--- config.mk ---
export PLATFORM = asap7
export DESIGN_NAME = exe_stage
export DESIGN_NICKNAME = d
export VERILOG_FILES = /design/src/rtl/exe_stage.sv
export SDC_FILE = /design/constraint.sdc
export NUM_CORES = 1
export LEC_CHECK = 0
export BUFFER_PORTS_ARGS = -buffer_cell BUFx2_ASAP7_75t_R
export CAP_MARGIN = 10
export CORE_MARGIN = 0.5
export CORE_UTILIZATION = 55
export CORNER = BC
export CTS_CLUSTER_DIAMETER = 8
export CTS_CLUSTER_SIZE = 30
export DETAILED_ROUTE_END_ITERATION = 8
export HOLD_SLACK_MARGIN = 2.0
export PLACE_DENSITY_LB_ADDON = 0.12
export REMOVE_ABC_BUFFERS = 1
export SYNTH_ARGS = -nofsm -noshare
export SYNTH_HDL_FRONTEND = slang
export SYNTH_SLANG_ARGS = --single-unit
export TNS_END_PERCENT = 50
--- constraint.sdc ---
# times in ps, capacitances in fF
create_clock -name clk -period 1380 [get_ports clk]
set_input_delay 276 -clock clk [delete_from_list [all_inputs] [get_ports clk]]
set_output_delay 276 -clock clk [all_outputs]
set_load 2 [all_outputs]
--- src/rtl/exe_stage.sv ---
// rtl/exe_stage.sv - execute stage: shifter operand, ALU, flags, branch target, EX/MEM register
//
// Purpose: computes the second ALU operand (rotated immediate, zero-extended
// memory offset or shifted register), the ALU result and {N,Z,C,V} flags,
// the branch target, and registers results into the EX/MEM boundary.
//
// Ports:
//   clk, rst                 clock, synchronous active-high reset
//   freeze                   holds EX/MEM register, blocks status write
//   *_in                     decoded instruction fields from ID/EX
//   status_out               architectural status register {N,Z,C,V}
//   branch_taken/address     combinational branch decision and target
//   wb/mem enables, ALU_result, Val_Rm, Dest   registered EX/MEM outputs
module exe_stage (
  input  logic        clk,
  input  logic        rst,
  input  logic        freeze,
  input  logic        wb_enable_in,
  input  logic        mem_read_enable_in,
  input  logic        mem_write_enable_in,
  input  logic        branch_enable_in,
  input  logic        S_in,
  input  logic [3:0]  exec_cmd_in,
  input  logic [31:0] PC_in,
  input  logic [31:0] Val_Rn_in,
  input  logic [31:0] Val_Rm_in,
  input  logic        immidiate_in,
  input  logic [11:0] Shift_operand_in,
  input  logic [23:0] Signed_immidiate_24_in,
  input  logic [3:0]  Dest_in,
  input  logic [3:0]  Status_in,
  output logic [3:0]  status_out,
  output logic        branch_taken,
  output logic [31:0] branch_address,
  output logic        wb_enable,
  output logic        mem_read_enable,
  output logic        mem_write_enable,
  output logic [31:0] ALU_result,
  output logic [31:0] Val_Rm,
  output logic [3:0]  Dest
);

  logic [31:0] val2;
  logic [31:0] imm_zext;
  logic [63:0] imm_rot;
  logic [63:0] rm_rot;
  logic [4:0]  rot_amt;
  logic [4:0]  shift_imm;

  logic [31:0] alu_res;
  logic [32:0] sum33;
  logic        cin;
  logic        n_flag, z_flag, c_flag, v_flag;

  assign imm_zext  = {24'd0, Shift_operand_in[7:0]};
  assign rot_amt   = {Shift_operand_in[11:8], 1'b0};
  assign shift_imm = Shift_operand_in[11:7];
  assign cin       = Status_in[1];

  // Rotations are done by shifting a doubled copy right; the low word is the
  // rotated value and a zero amount naturally returns the input unchanged.
  assign imm_rot = {imm_zext, imm_zext} >> rot_amt;
  assign rm_rot  = {Val_Rm_in, Val_Rm_in} >> shift_imm;

  always_comb begin
    val2 = 32'd0;
    if (immidiate_in) begin
      val2 = imm_rot[31:0];
    end else if (mem_read_enable_in || mem_write_enable_in) begin
      val2 = {20'd0, Shift_operand_in};
    end else begin
      case (Shift_operand_in[6:5])
        2'b00:   val2 = Val_Rm_in << shift_imm;
        2'b01:   val2 = Val_Rm_in >> shift_imm;
        2'b10:   val2 = $unsigned($signed(Val_Rm_in) >>> shift_imm);
        default: val2 = rm_rot[31:0];
      endcase
    end
  end

  // Subtraction is A + ~B + carry-in so that the carry out is NOT borrow.
  always_comb begin
    alu_res = 32'd0;
    sum33   = 33'd0;
    c_flag  = Status_in[1];
    v_flag  = Status_in[0];
    case (exec_cmd_in)
      4'b0001: alu_res = val2;
      4'b1001: alu_res = ~val2;
      4'b0010, 4'b0011: begin
        sum33   = {1'b0, Val_Rn_in} + {1'b0, val2}
                + {32'd0, (exec_cmd_in[0] & cin)};
        alu_res = sum33[31:0];
        c_flag  = sum33[32];
        v_flag  = (Val_Rn_in[31] == val2[31]) && (alu_res[31] != Val_Rn_in[31]);
      end
      4'b0100, 4'b0101: begin
        sum33   = {1'b0, Val_Rn_in} + {1'b0, ~val2}
                + {32'd0, (exec_cmd_in[0] ? cin : 1'b1)};
        alu_res = sum33[31:0];
        c_flag  = sum33[32];
        v_flag  = (Val_Rn_in[31] != val2[31]) && (alu_res[31] != Val_Rn_in[31]);
      end
      4'b0110: alu_res = Val_Rn_in & val2;
      4'b0111: alu_res = Val_Rn_in | val2;
      4'b1000: alu_res = Val_Rn_in ^ val2;
      default: alu_res = 32'd0;
    endcase
    n_flag = alu_res[31];
    z_flag = (alu_res == 32'd0);
  end

  assign branch_taken   = branch_enable_in;
  assign branch_address = PC_in + {{6{Signed_immidiate_24_in[23]}}, Signed_immidiate_24_in, 2'b00};

  always_ff @(posedge clk) begin
    if (rst) begin
      status_out <= 4'd0;
    end else if (S_in && !freeze) begin
      // Undefined opcodes leave the flags as they were sampled in ID.
      case (exec_cmd_in)
        4'b0001, 4'b1001, 4'b0010, 4'b0011, 4'b0100,
        4'b0101, 4'b0110, 4'b0111, 4'b1000:
          status_out <= {n_flag, z_flag, c_flag, v_flag};
        default:
          status_out <= Status_in;
      endcase
    end
  end

  always_ff @(posedge clk) begin
    if (rst) begin
      wb_enable        <= 1'b0;
      mem_read_enable  <= 1'b0;
      mem_write_enable <= 1'b0;
      ALU_result       <= 32'd0;
      Val_Rm           <= 32'd0;
      Dest             <= 4'd0;
    end else if (!freeze) begin
      wb_enable        <= wb_enable_in;
      mem_read_enable  <= mem_read_enable_in;
      mem_write_enable <= mem_write_enable_in;
      ALU_result       <= alu_res;
      Val_Rm           <= Val_Rm_in;
      Dest             <= Dest_in;
    end
  end

endmodule

--- asap7_excerpts/config.mk ---
# From asap7/config.mk (excerpt)
# A value set with ?= is a default, which the design's own settings replace.
export DONT_USE_CELLS          = *x1p*_ASAP7* *xp*_ASAP7*
export DONT_USE_CELLS          += SDF* ICG*
export IO_PLACER_H             ?= M4
export IO_PLACER_V             ?= M5
export MIN_ROUTING_LAYER       ?= M2
export MIN_CLK_ROUTING_LAYER   ?= M4
export MAX_ROUTING_LAYER       ?= M7
--- asap7_excerpts/tech.lef ---
# From asap7/lef/asap7_tech_1x_201209.lef (excerpt)
LAYER M1
  TYPE ROUTING ;
  DIRECTION VERTICAL ;
  PITCH 0.036 ;
  WIDTH 0.018 ;
END M1
LAYER M2
  TYPE ROUTING ;
  DIRECTION HORIZONTAL ;
  WIDTH 0.018 ;
  PITCH 0.045 0.036 ;
END M2
LAYER M3
  TYPE ROUTING ;
  DIRECTION VERTICAL ;
  PITCH 0.036 ;
  WIDTH 0.018 ;
END M3
LAYER M4
  TYPE ROUTING ;
  DIRECTION HORIZONTAL ;
  PITCH 0.048 ;
  WIDTH 0.024 ;
END M4
LAYER M5
  TYPE ROUTING ;
  DIRECTION VERTICAL ;
  PITCH 0.048 ;
  WIDTH 0.024 ;
END M5
LAYER M6
  TYPE ROUTING ;
  DIRECTION HORIZONTAL ;
  PITCH 0.064 ;
  WIDTH 0.032 ;
END M6
LAYER M7
  TYPE ROUTING ;
  DIRECTION VERTICAL ;
  PITCH 0.064 ;
  WIDTH 0.032 ;
  TYPE ROUTING ;
  DIRECTION VERTICAL ;
END M7
# From asap7/lef/asap7sc7p5t_28_R_1x_220121a.lef (excerpt)
SITE asap7sc7p5t
  CLASS CORE ;
  SIZE 0.054 BY 0.270 ;
END asap7sc7p5t
--- asap7_excerpts/setRC.tcl ---
# From asap7/setRC.tcl (excerpt)
# Resistance in kohm and capacitance in fF, per um of wire. Final timing uses extracted values instead.
set_layer_rc -layer M2 -resistance 4.62311E-02 -capacitance 1.84542E-01
set_layer_rc -layer M3 -resistance 3.63251E-02 -capacitance 1.53955E-01
set_layer_rc -layer M4 -resistance 2.03083E-02 -capacitance 1.89434E-01
set_layer_rc -layer M5 -resistance 1.93005E-02 -capacitance 1.71593E-01
set_layer_rc -layer M6 -resistance 1.18619E-02 -capacitance 1.76146E-01
set_layer_rc -layer M7 -resistance 1.25311E-02 -capacitance 1.47030E-01
set_wire_rc -signal -resistance 3.23151E-02 -capacitance 1.73323E-01
set_wire_rc -clock -resistance 5.13971E-02 -capacitance 1.44549E-01
--- asap7_excerpts/cells.lib ---
/* Parts of the Liberty data used for synthesis and timing (excerpt, values as in the source).
   Cells: for some kinds of gate, the type with the most instances after synthesis (run 1). It also
   covers part of the worst setup path after synthesis (run 1). Some of that path's arcs have their
   delay table, in full. Where several tables fit an arc's edges, the slowest sets its delay; tables
   that set no delay on this path are left out. All files have the units and conditions of the
   first. Other cells, attributes and tables are omitted. */
/* asap7/lib/NLDM/asap7sc7p5t_AO_RVT_FF_nldm_211120.lib.gz */
library (asap7sc7p5t_AO_RVT_FF_nldm_211120) {
  delay_model : table_lookup;
  capacitive_load_unit (1,ff);
  leakage_power_unit : "1pW";
  time_unit : "1ps";
  voltage_unit : "1V";
  input_threshold_pct_fall : 50;
  input_threshold_pct_rise : 50;
  nom_temperature : 0;
  nom_voltage : 0.77;
  output_threshold_pct_fall : 50;
  output_threshold_pct_rise : 50;
  slew_lower_threshold_pct_fall : 10;
  slew_lower_threshold_pct_rise : 10;
  slew_upper_threshold_pct_fall : 90;
  slew_upper_threshold_pct_rise : 90;
  operating_conditions (PVT_0P77V_0C) {
    process : 1;
    temperature : 0;
    voltage : 0.77;
  }
  cell (AO21x1_ASAP7_75t_R) {
    area : 0.08748;
    leakage_power () {
      value : 82.0151;
    }
    pin (Y) {
      direction : output;
      function : "(A1 * A2) + (B)";
      max_capacitance : 46.08;
    }
    pin (A1) {
      direction : input;
      capacitance : 0.620008;
      rise_capacitance : 0.620008;
      fall_capacitance : 0.611597;
    }
    pin (A2) {
      direction : input;
      capacitance : 0.634173;
      rise_capacitance : 0.634173;
      fall_capacitance : 0.634001;
    }
    pin (B) {
      direction : input;
      capacitance : 0.634463;
      rise_capacitance : 0.626818;
      fall_capacitance : 0.634463;
    }
  }
}
/* asap7/lib/NLDM/asap7sc7p5t_INVBUF_RVT_FF_nldm_220122.lib.gz */
library (asap7sc7p5t_INVBUF_RVT_FF_nldm_211120) {
  cell (BUFx2_ASAP7_75t_R) {
    area : 0.0729;
    leakage_power () {
      value : 86.9786;
    }
    pin (Y) {
      direction : output;
      function : "A";
      max_capacitance : 92.16;
    }
    pin (A) {
      direction : input;
      capacitance : 0.577042;
      rise_capacitance : 0.577042;
      fall_capacitance : 0.576706;
    }
  }
  cell (INVx1_ASAP7_75t_R) {
    area : 0.04374;
    leakage_power () {
      value : 32.6162;
    }
    pin (Y) {
      direction : output;
      function : "!A";
      max_capacitance : 46.08;
    }
    pin (A) {
      direction : input;
      capacitance : 0.683716;
      rise_capacitance : 0.683678;
      fall_capacitance : 0.683716;
    }
  }
}
/* asap7/lib/NLDM/asap7sc7p5t_OA_RVT_FF_nldm_211120.lib.gz */
library (asap7sc7p5t_OA_RVT_FF_nldm_211120) {
  lu_table_template (delay_template_7x7_x1) {
    variable_1 : input_net_transition;
    variable_2 : total_output_net_capacitance;
  }
  cell (OA211x2_ASAP7_75t_R) {
    area : 0.11664;
    leakage_power () {
      value : 109.87;
    }
    pin (Y) {
      direction : output;
      function : "(A1 * B * C) + (A2 * B * C)";
      max_capacitance : 92.16;
    }
    pin (A1) {
      direction : input;
      capacitance : 0.541166;
      rise_capacitance : 0.536639;
      fall_capacitance : 0.541166;
    }
    pin (A2) {
      direction : input;
      capacitance : 0.570419;
      rise_capacitance : 0.570067;
      fall_capacitance : 0.570419;
    }
    pin (B) {
      direction : input;
      capacitance : 0.437017;
      rise_capacitance : 0.437017;
      fall_capacitance : 0.430291;
    }
    pin (C) {
      direction : input;
      capacitance : 0.447261;
      rise_capacitance : 0.447261;
      fall_capacitance : 0.439142;
    }
  }
  cell (OA22x2_ASAP7_75t_R) {
    area : 0.1458;
    pin (Y) {
      direction : output;
      function : "(A1 * B1) + (A1 * B2) + (A2 * B1) + (A2 * B2)";
      max_capacitance : 92.16;
      timing () {
        related_pin : "B1";
        timing_sense : positive_unate;
        timing_type : combinational;
        when : "(A1 * A2 * !B2)";
        cell_fall (delay_template_7x7_x1) {
          index_1 ("5, 10, 20, 40, 80, 160, 320");
          index_2 ("1.44, 2.88, 5.76, 11.52, 23.04, 46.08, 92.16");
          values ( \
            "18.8804, 21.3939, 25.5482, 32.7904, 46.4144, 73.1967, 126.572", \
            "20.0223, 22.5386, 26.6969, 33.966, 47.592, 74.3747, 127.757", \
            "22.3769, 24.8718, 28.9716, 36.2842, 49.9184, 76.6765, 129.967", \
            "26.3555, 28.9164, 33.1146, 40.4183, 54.0448, 80.8338, 134.186", \
            "32.3493, 35.0336, 39.3669, 46.7857, 60.4841, 87.2826, 140.656", \
            "41.324, 44.2282, 48.7826, 56.3428, 70.1636, 97.0043, 150.449", \
            "54.9856, 58.2152, 63.1292, 71.1105, 85.1567, 112.071, 165.449" \
          );
        }
      }
    }
    pin (A1) {
      direction : input;
      capacitance : 0.610814;
      rise_capacitance : 0.603169;
      fall_capacitance : 0.610814;
    }
    pin (A2) {
      direction : input;
      capacitance : 0.649591;
      rise_capacitance : 0.649288;
      fall_capacitance : 0.649591;
    }
    pin (B1) {
      direction : input;
      capacitance : 0.563203;
      rise_capacitance : 0.563203;
      fall_capacitance : 0.562858;
    }
    pin (B2) {
      direction : input;
      capacitance : 0.618206;
      rise_capacitance : 0.618206;
      fall_capacitance : 0.611621;
    }
  }
}
/* asap7/lib/NLDM/asap7sc7p5t_SIMPLE_RVT_FF_nldm_211120.lib.gz */
library (asap7sc7p5t_SIMPLE_RVT_FF_nldm_250407) {
  lu_table_template (delay_template_7x7) {
    variable_1 : input_net_transition;
    variable_2 : total_output_net_capacitance;
  }
  cell (AND2x2_ASAP7_75t_R) {
    area : 0.08748;
    pin (Y) {
      direction : output;
      function : "(A * B)";
      max_capacitance : 92.16;
      timing () {
        related_pin : "A";
        timing_sense : positive_unate;
        timing_type : combinational;
        cell_fall (delay_template_7x7) {
          index_1 ("5, 10, 20, 40, 80, 160, 320");
          index_2 ("1.44, 2.88, 5.76, 11.52, 23.04, 46.08, 92.16");
          values ( \
            "14.7889, 17.0451, 20.8803, 27.86, 41.3652, 68.1907, 121.715", \
            "16.4898, 18.7461, 22.5859, 29.5735, 43.0813, 69.8785, 123.438", \
            "19.8157, 22.0731, 25.917, 32.9184, 46.4411, 73.2667, 126.787", \
            "25.0816, 27.4386, 31.3662, 38.4146, 51.9648, 78.7589, 132.277", \
            "32.54, 35.0937, 39.1746, 46.3279, 59.9448, 86.7175, 140.217", \
            "43.3031, 46.1448, 50.5439, 57.8752, 71.442, 98.2539, 151.8", \
            "59.4116, 62.6412, 67.507, 75.2738, 89.032, 115.719, 169.205" \
          );
        }
      }
    }
    pin (A) {
      direction : input;
      capacitance : 0.565527;
      rise_capacitance : 0.565527;
      fall_capacitance : 0.554236;
    }
    pin (B) {
      direction : input;
      capacitance : 0.577011;
      rise_capacitance : 0.576139;
      fall_capacitance : 0.577011;
    }
  }
  cell (XOR2x2_ASAP7_75t_R) {
    area : 0.16038;
    pin (Y) {
      direction : output;
      function : "(A * !B) + (!A * B)";
      max_capacitance : 92.16;
      timing () {
        related_pin : "B";
        timing_sense : non_unate;
        timing_type : combinational;
        cell_rise (delay_template_7x7) {
          index_1 ("5, 10, 20, 40, 80, 160, 320");
          index_2 ("1.44, 2.88, 5.76, 11.52, 23.04, 46.08, 92.16");
          values ( \
            "23.7563, 26.3745, 30.8549, 38.8895, 54.2573, 84.6917, 145.422", \
            "25.3921, 28.0178, 32.4869, 40.5247, 55.8974, 86.3347, 147.082", \
            "28.3523, 30.9757, 35.4471, 43.4804, 58.8523, 89.293, 150.045", \
            "32.7811, 35.3928, 39.8584, 47.8967, 63.2699, 93.7107, 154.458", \
            "39.2371, 41.8523, 46.3264, 54.3679, 69.7531, 100.177, 160.907", \
            "48.7828, 51.403, 55.8866, 63.9474, 79.327, 109.777, 170.522", \
            "63.5591, 66.2051, 70.6985, 78.7952, 94.2042, 124.651, 185.44" \
          );
        }
      }
    }
    pin (A) {
      direction : input;
      capacitance : 0.995826;
      rise_capacitance : 0.918719;
      fall_capacitance : 0.995826;
    }
    pin (B) {
      direction : input;
      capacitance : 1.08174;
      rise_capacitance : 1.08174;
      fall_capacitance : 1.0752;
    }
  }
}
**Cells and area after synthesis (run 1), for the excerpt's cell types**

Instances and area:

| library cell | count | area (sq um) |
|---|---|---|
| OA211x2 | 278 | 32.426 |
| AO21x1 | 193 | 16.884 |
| INVx1 | 189 | 8.267 |
| BUFx2 | 180 | 13.122 |
| AND2x2 | 119 | 10.410 |
| OA22x2 | 39 | 5.686 |
| XOR2x2 | 25 | 4.010 |
| types not in the excerpt (40) | 1342 | 168.151 |
| total | 2365 | 258.955 |

**Cell delays on the worst setup path before layout (run 1)**

OpenSTA, ideal clock, no wires.

- Path type: input to output
- Arrival at the input port: 276.0 ps

Arcs:

| library cell | pins | edge in and out | input transition (ps) | load capacitance (fF) | arc delay (ps) | output arrival (ps) |
|---|---|---|---|---|---|---|
| AND2x2 | A -> Y | fall -> fall | 0.0 | 1.65 | 13.4 | 289.4 |
| FAx1 | CI -> CON | fall -> rise | 7.8 | 1.77 | 19.9 | 309.3 |
| INVx1 | A -> Y | rise -> fall | 35.5 | 1.08 | 10.6 | 319.9 |
| MAJx2 | C -> Y | fall -> fall | 13.1 | 1.17 | 21.1 | 341.1 |
| AO221x1 | B2 -> Y | fall -> fall | 8.1 | 1.18 | 22.0 | 363.0 |
| AO221x1 | B1 -> Y | fall -> fall | 11.1 | 1.09 | 21.8 | 384.8 |
| AO222x2 | C1 -> Y | fall -> fall | 10.6 | 1.00 | 28.5 | 413.4 |
| AO221x1 | B2 -> Y | fall -> fall | 10.1 | 2.14 | 25.5 | 438.8 |
| OA211x2 | B -> Y | fall -> fall | 15.7 | 0.56 | 27.2 | 466.0 |
| OA22x2 | B1 -> Y | fall -> fall | 9.0 | 0.65 | 18.4 | 484.4 |
| OR3x1 | C -> Y | fall -> fall | 6.7 | 2.16 | 24.7 | 509.2 |
| MAJx2 | C -> Y | fall -> fall | 15.5 | 1.08 | 21.5 | 530.7 |
| MAJx2 | C -> Y | fall -> fall | 7.9 | 1.54 | 20.4 | 551.2 |
| AO32x1 | A2 -> Y | fall -> fall | 9.0 | 1.59 | 24.0 | 575.2 |
| AO32x1 | A3 -> Y | fall -> fall | 12.8 | 2.23 | 28.4 | 603.6 |
| AO221x1 | B2 -> Y | fall -> fall | 15.8 | 0.63 | 22.2 | 625.8 |
| OA21x2 | B -> Y | fall -> fall | 8.4 | 4.34 | 17.6 | 643.5 |
| NOR3x1 | B -> Y | fall -> rise | 15.2 | 0.63 | 10.0 | 653.4 |
| AO21x1 | B -> Y | rise -> rise | 11.2 | 1.08 | 13.2 | 666.6 |
| XOR2x2 | B -> Y | rise -> rise | 10.0 | 2.00 | 26.4 | 693.0 |

- Data arrival time: 693.0 ps
- Data required time: 1104.0 ps
- Slack: 411.0 ps

==> results of run 1 <==
placed cells by master, fill, tap and decap left out, drive strengths merged, types with 12 or more instances in the layout:
cell type / Yosys / final
AO32: 19 / 19
OR4: 19 / 19
OAI21: 32 / 32
OA31: 22 / 22
OR3: 167 / 167
INV: 191 / 194
AO21: 195 / 195
AO221: 25 / 25
AOI22: 12 / 12
AO31: 15 / 15
MAJ: 70 / 70
BUF: 189 / 274
NOR2: 50 / 50
XOR2: 25 / 25
OA22: 39 / 39
DFFHQN: 75 / 75
XNOR2: 114 / 114
AND2: 119 / 119
AND4: 20 / 20
OA21: 157 / 157
AOI21: 33 / 33
AO211: 14 / 14
OA33: 24 / 24
AO22: 16 / 16
NAND2: 142 / 142
AND3: 95 / 95
AOI211: 19 / 19
OR2: 121 / 121
OA211: 278 / 278
path summary, 6_finish.rpt:
check	endpoint	depth (start not counted)	slack, ps
worst max-delay path	status_out[2]	24	357
worst min-delay path	ALU_result[28]	1	42
worst max register to register	status_out[2]	3	1274
worst min register to register	ALU_result[28]	1	42
registers in the layout, summed over array words and instances (netlist names):
name / count
status_out: 4
wb_enable: 1
ALU_result: 32
Val_Rm: 32
mem_read_enable: 1
mem_write_enable: 1
Dest: 4
metrics by stage:
step	instances	power [mW]
2_1_floorplan	2176	0.366
3_3_place_gp	2598	0.439
3_5_place_dp	2598	0.440
4_1_cts	2614	0.530
5_1_grt	2614	0.547
6_report	2614	0.534
cell families (layout without fill, tap and decap cells):
group                      Yosys count  in the layout
AOI/OAI and AO/OA                  937            937
xor gates and xnor gates           139            139
buffers and inverters              380            469
adders and majority gates           74             74
and+or+nand+nor                    760            760
DFF                                 75             75
worst max-delay path, cell delays in order:
cell	delay (ps)
BUFx2	11
BUFx6f	24
INVx2	124
OR3x1	56
AO21x1	19
AND3x1	15
OA31x2	19
OAI21x1	21
FAx1	35
FAx1	31
INVx1	17
AND2x2	19
AO21x1	15
AO32x1	21
OA211x2	29
AO221x1	25
AO221x1	30
AOI221x1	19
XOR2x2	28
OA211x2	20
AND4x1	22
AND5x1	31
AND5x1	29
AO21x2	15
cell type report:
type                            instances  area [µm²]  area share
Tap cell                              160        4.67      0.0172
Clock inverter                          4       0.642     0.00236
Clock buffer                           12        2.52     0.00928
Sequential cell                        75        21.9      0.0804
Inverter                              191        8.43      0.0310
Multi-Input combinational cell       1910         215       0.789
Timing Repair Buffer                  262        19.3      0.0709
power by group through the flow:
stage                     Combinational [mW]  Sequential (mW)  Clock, mW
final                                  0.353           0.0908     0.0899
after CTS                              0.348           0.0909     0.0908
after floorplan                        0.272           0.0931          0
after global placement                 0.345           0.0933          0
after detailed placement               0.347           0.0933          0
after global routing                   0.362           0.0910     0.0935
layer usage:
| metal | share of wire | wire length, µm |
|---|---|---|
| M2 | 0.31 | 2510 |
| M3 | 0.53 | 4260 |
| M4 | 0.11 | 906 |
| M5 | 0.049 | 395 |
| M6 | 0.00012 | 1 |
| M7 | 0 | 0 |
==> results.json, run 1 <==
{
  "slew_headroom": 0.140,
  "numCtsBuffers": 9,
  "cp-start-kind": "input pin",
  "rows": 80,
  "syn_area_um2": 259,
  "grt_pass1_wl_um": 11700,
  "insertion_delay_ps": 44,
  "yosysTopAreaCell": "OA211x2",
  "ant_nets": 0,
  "root_buffer": "BUFx8",
  "hp-class": "flip-flop to flip-flop",
  "drcViolationCount": 0,
  "p_sw_frac": 0.407,
  "dr.pass1.iters": 4,
  "endpoint_kind": "flip-flop",
  "maxCapViolCount": 0,
  "io_pins": 261,
  "fin_tns_setup_ps": 0,
  "run_status": "finished clean",
  "vias_per_cell": 9.42,
  "drt_wl_total_um": 8080,
  "synthArstFlopShare": 0,
  "yosys_warnings": 1,
  "cp_max_fo": 107,
  "final-max-slew-violation-count": 0,
  "synth_fa_ha_area_frac": 0.0386,
  "grt_util_m3": 0.409,
  "leakage_nw": 187,
  "yosys.area.top_type_share": 0.125,
  "wl_per_cell_um": 3.09,
  "cts_buffer_depth": 2,
  "ys_top_cells_by_count": "OA211x2, AO21x1, INVx1",
  "clkSinkCount": 75,
  "hold_viol": 0,
  "synth_comb_area_leader": "compound AO/OA/AOI/OAI gates",
  "synthTopCellsByArea": "OA211x2, DFFHQNx1, XNOR2x2",
  "ys.flop_type": "DFFHQNx1",
  "synth_xor_area_frac": 0.0861,
  "initial_core_util": 0.554,
  "grt_pass1_vias": 21400,
  "diodes": 0,
  "dpl_worst_slack_ps": 352,
  "htreeDepth": 3,
  "setup_slack_ps": 357,
  "grt_usage": 0.182,
  "die_h_um": 22.7,
  "p_switching_mw": 0.217,
  "yosysSeqAreaShare": 0.0845,
  "drive_gt1_frac": 0.529,
  "path_clk_slew_ps": 15,
  "rsz0062_at_grt": "false",
  "p_per_area_nw_per_um2": 1960,
  "intPower_mw": 0.316,
  "synth_compound_area_frac": 0.439,
  "yosysMostFrequentCell": "OA211x2",
  "die_w_um": 22.7,
  "fin_crit_sh": 0.741,
  "avgSynthCellArea_um2": 0.109,
  "port_buffers": 254,
  "combPwrFrac": 0.661,
  "finClkSkew_ps": 0,
  "max_freq_ghz": 0.977,
  "core_area_um2": 468,
  "ys_types": 47,
  "syn_to_final_growth_pct": 5.01,
  "ys_seq_elements": 75,
  "vias": 24600,
  "gr-total-overflow": 0,
  "dieArea_um2": 515,
  "cts_tree": "done",
  "gr-usage-m4": 0.0415,
  "pwr-share-seq": 0.170,
  "synth-simple-area-share": 0.264,
  "clockPowerShare": 0.169,
  "critical_path.startpoint": "Shift_operand_in[10]",
  "final_core_utilization": 0.581,
  "reg2reg_from": "status_out[2]",
  "drtIter0Drc": 779,
  "cts_setup_buffers": 0,
  "stdcell_area_um2": 272,
  "holdWs_ps": 42.1,
  "placed_cell_area_um2": 269,
  "num-nets-final": 2606,
  "hp-start": "ALU_result[28]",
  "cp_data_arrival_time_ps": 1060,
  "dp_hpwl_um": 6240,
  "cts.repair.resized": 0,
  "postSynthCellCount": 2365,
  "timing_worst_setup_path_type": "input pin to flip-flop",
  "fill_cells": 2700,
  "use_m2": 0.373,
  "vdd_ir_drop_max_mv": 1.35,
  "grt_most_used_layer": "M3",
  "worstPathRequired_ps": 1417,
  "hold_buffers": 0,
  "grt_max_degree": 108,
  "setup_viol": 0,
  "period_minus_slack_ps": 1023,
  "gp_congestion": 0.660,
  "worst_pin_slew_ps": 275
}
Power figures use the tool's default switching activity.
==> run 2: changes to the inputs <==
ABC_AREA = 1   (was default)
clock period = 935 ps   (was 1380 ps; I/O delays follow)
==> run 2 against run 1 <==
Die area grew 19%. Clock skew unchanged. Clock power is 40% higher. Wire length increased by 11%. Combinational power increased by 63%. Critical path depth rose by 5. Final cell count up 27%. Largest power group unchanged. Highest routed layer unchanged.
==> results.json, run 2 <==
{
  "run_status": "finished clean",
  "core_area_um2": 557,
  "reg_top3": "ALU_result (32), Val_Rm (32)",
  "numCtsBuffers": 9,
  "avgSynthCellArea_um2": 0.104,
  "port_buffers": 254,
  "fin_crit_sh": 0.853,
  "critPathSlowestCell": "INVx3",
  "rows": 87,
  "wl_m3_um": 4720,
  "dp_hpwl_um": 7510,
  "synthTopCellsByArea": "AOI21x1, OAI21x1, NAND2x1",
  "grt_usage": 0.175,
  "cts_setup_buffers": 0,
  "gr-total-overflow": 0,
  "yosysTopAreaCell": "AOI21x1",
  "drt-m2-wl_um": 2930,
  "finClkSkew_ps": 0,
  "dr.pass1.iters": 4,
  "grt_pass1_vias": 24600,
  "grt_max_degree": 91,
  "ys_top_cells_by_count": "AOI21x1, OAI21x1, INVx1",
  "worst_pin_slew_ps": 299,
  "postSynthCellCount": 2995,
  "vias": 26800,
  "dieArea_um2": 615,
  "insertion_delay_ps": 47,
  "io_pins": 261,
  "worstPathRequired_ps": 978,
  "placed_cell_area_um2": 322,
  "ant_nets": 0,
  "critical_path_buf_inv_count": 4,
  "ys.flop_type": "DFFHQNx1",
  "endpoint_kind": "flip-flop",
  "max_freq_ghz": 1.25,
  "yosysSeqAreaShare": 0.0702,
  "drtIter0Drc": 461,
  "ys_seq_elements": 75,
  "root_buffer": "BUFx8",
  "rsz0062_at_grt": "false",
  "clkSinkCount": 75,
  "initial_core_util": 0.559,
  "routed-wl-m4_um": 889,
  "maxCapViolCount": 0,
  "p_per_area_nw_per_um2": 2580,
  "gp_congestion": 0.662,
  "syn_to_final_growth_pct": 4.22,
  "die_h_um": 24.8,
  "cts_buffer_depth": 2,
  "cp_data_arrival_time_ps": 841,
  "cp_max_fo": 56,
  "num-nets-final": 3290,
  "vdd_ir_drop_max_mv": 1.28,
  "die_w_um": 24.8,
  "hold_buffers": 0,
  "timing_worst_setup_path_type": "input pin to flip-flop",
  "cts_tree": "done",
  "path_clk_slew_ps": 13,
  "htreeDepth": 3,
  "yosys_warnings": 1,
  "synthArstFlopShare": 0,
  "hold_viol": 0,
  "syn_area_um2": 311,
  "vias_per_cell": 8.10,
  "drive_gt1_frac": 0.267,
  "period_minus_slack_ps": 798,
  "final_common_cell": "AOI21x1",
  "final-max-slew-violation-count": 0,
  "yosys.area.top_type_share": 0.171,
  "drt_wl_total_um": 8950,
  "slowest_delay_ps": 65,
  "ys_types": 47,
  "stdcell_area_um2": 325,
  "leakage_nw": 203,
  "layout_common_cells": "AOI21x1, OAI21x1, INVx1",
  "wl_per_cell_um": 2.70,
  "cp-start-kind": "input pin",
  "fill_cells": 3354,
  "fin_tns_setup_ps": 0,
  "diodes": 0,
  "cp_top_family": "simple AND/OR/NAND/NOR gates",
  "yosysMostFrequentCell": "AOI21x1",
  "setup_viol": 0,
  "grt_pass1_wl_um": 13400,
  "drcViolationCount": 0,
  "hp-class": "flip-flop to flip-flop",
  "slew_headroom": 0.0641,
  "cts.repair.resized": 0
}
run 2: cell count changes in the layout (fill, tap and decap cells not counted), sizes merged, moves of 162 or more:
cell	change
AOI21	+423
OAI21	+411
NOR2	+271
INV	+245
NAND2	+242
OA211	-240
OR3	-162
run 2: worst paths after layout:
check                           start              to  slack (ps)  cells after the start
hold reg to reg         status_out[3]   status_out[3]          43                      1
setup reg to reg       ALU_result[16]  ALU_result[16]         848                      3
setup / recovery  Shift_operand_in[8]   status_out[2]         137                     29
hold / removal          status_out[3]   status_out[3]          43                      1
run 2: power breakdown:
part	internal (mW)	leakage, nW	switching, mW
clock	0.0700	2.39	0.0557
combinational	0.215	188	0.362
sequential	0.131	12.0	0.00272
run 2: final cells by class:
cell class                 count  area (µm²)  area share
clock buffer                  12        2.36     0.00728
clock inverter                 4       0.335     0.00103
timing repair buffer         267        20.0      0.0615
sequential                    75        21.9      0.0674
tap                          174        5.07      0.0156
multi-input combinational   2345         255       0.786
inverter                     435        19.7      0.0607
run 2: kinds of logic (layout without fill, tap and decap cells):
family / Yosys count / count (layout) / synth area share
and+or+nand+nor: 978 / 978 / 0.310
buffers and inverters: 575 / 718 / 0.110
DFF: 75 / 75 / 0.0702
xor gates and xnor gates: 79 / 79 / 0.0407
AOI/OAI and AO/OA: 1273 / 1273 / 0.461
adders and majority gates: 15 / 15 / 0.00726
run 2: metal layers:
| layer | GRT usage | part of all wire |
|---|---|---|
| M7 | 0 | 0 |
| M6 | 0 | 0.0011 |
| M5 | 0.0503 | 0.045 |
| M4 | 0.0379 | 0.099 |
| M3 | 0.388 | 0.53 |
| M2 | 0.365 | 0.33 |
run 2: per-stage QoR:
step	setup WS, ps	hold WS [ps]	instances	utilization	power, mW
6_report	137	42.7	3312	0.583	0.836
5_1_grt	134	44.5	3312	0.583	0.861
4_1_cts	181	42.7	3312	0.583	0.830
3_5_place_dp	123	41.5	3296	0.578	0.706
3_3_place_gp	131	42.1	3296	0.578	0.702
2_1_floorplan	254	40.1	2855	-	0.588
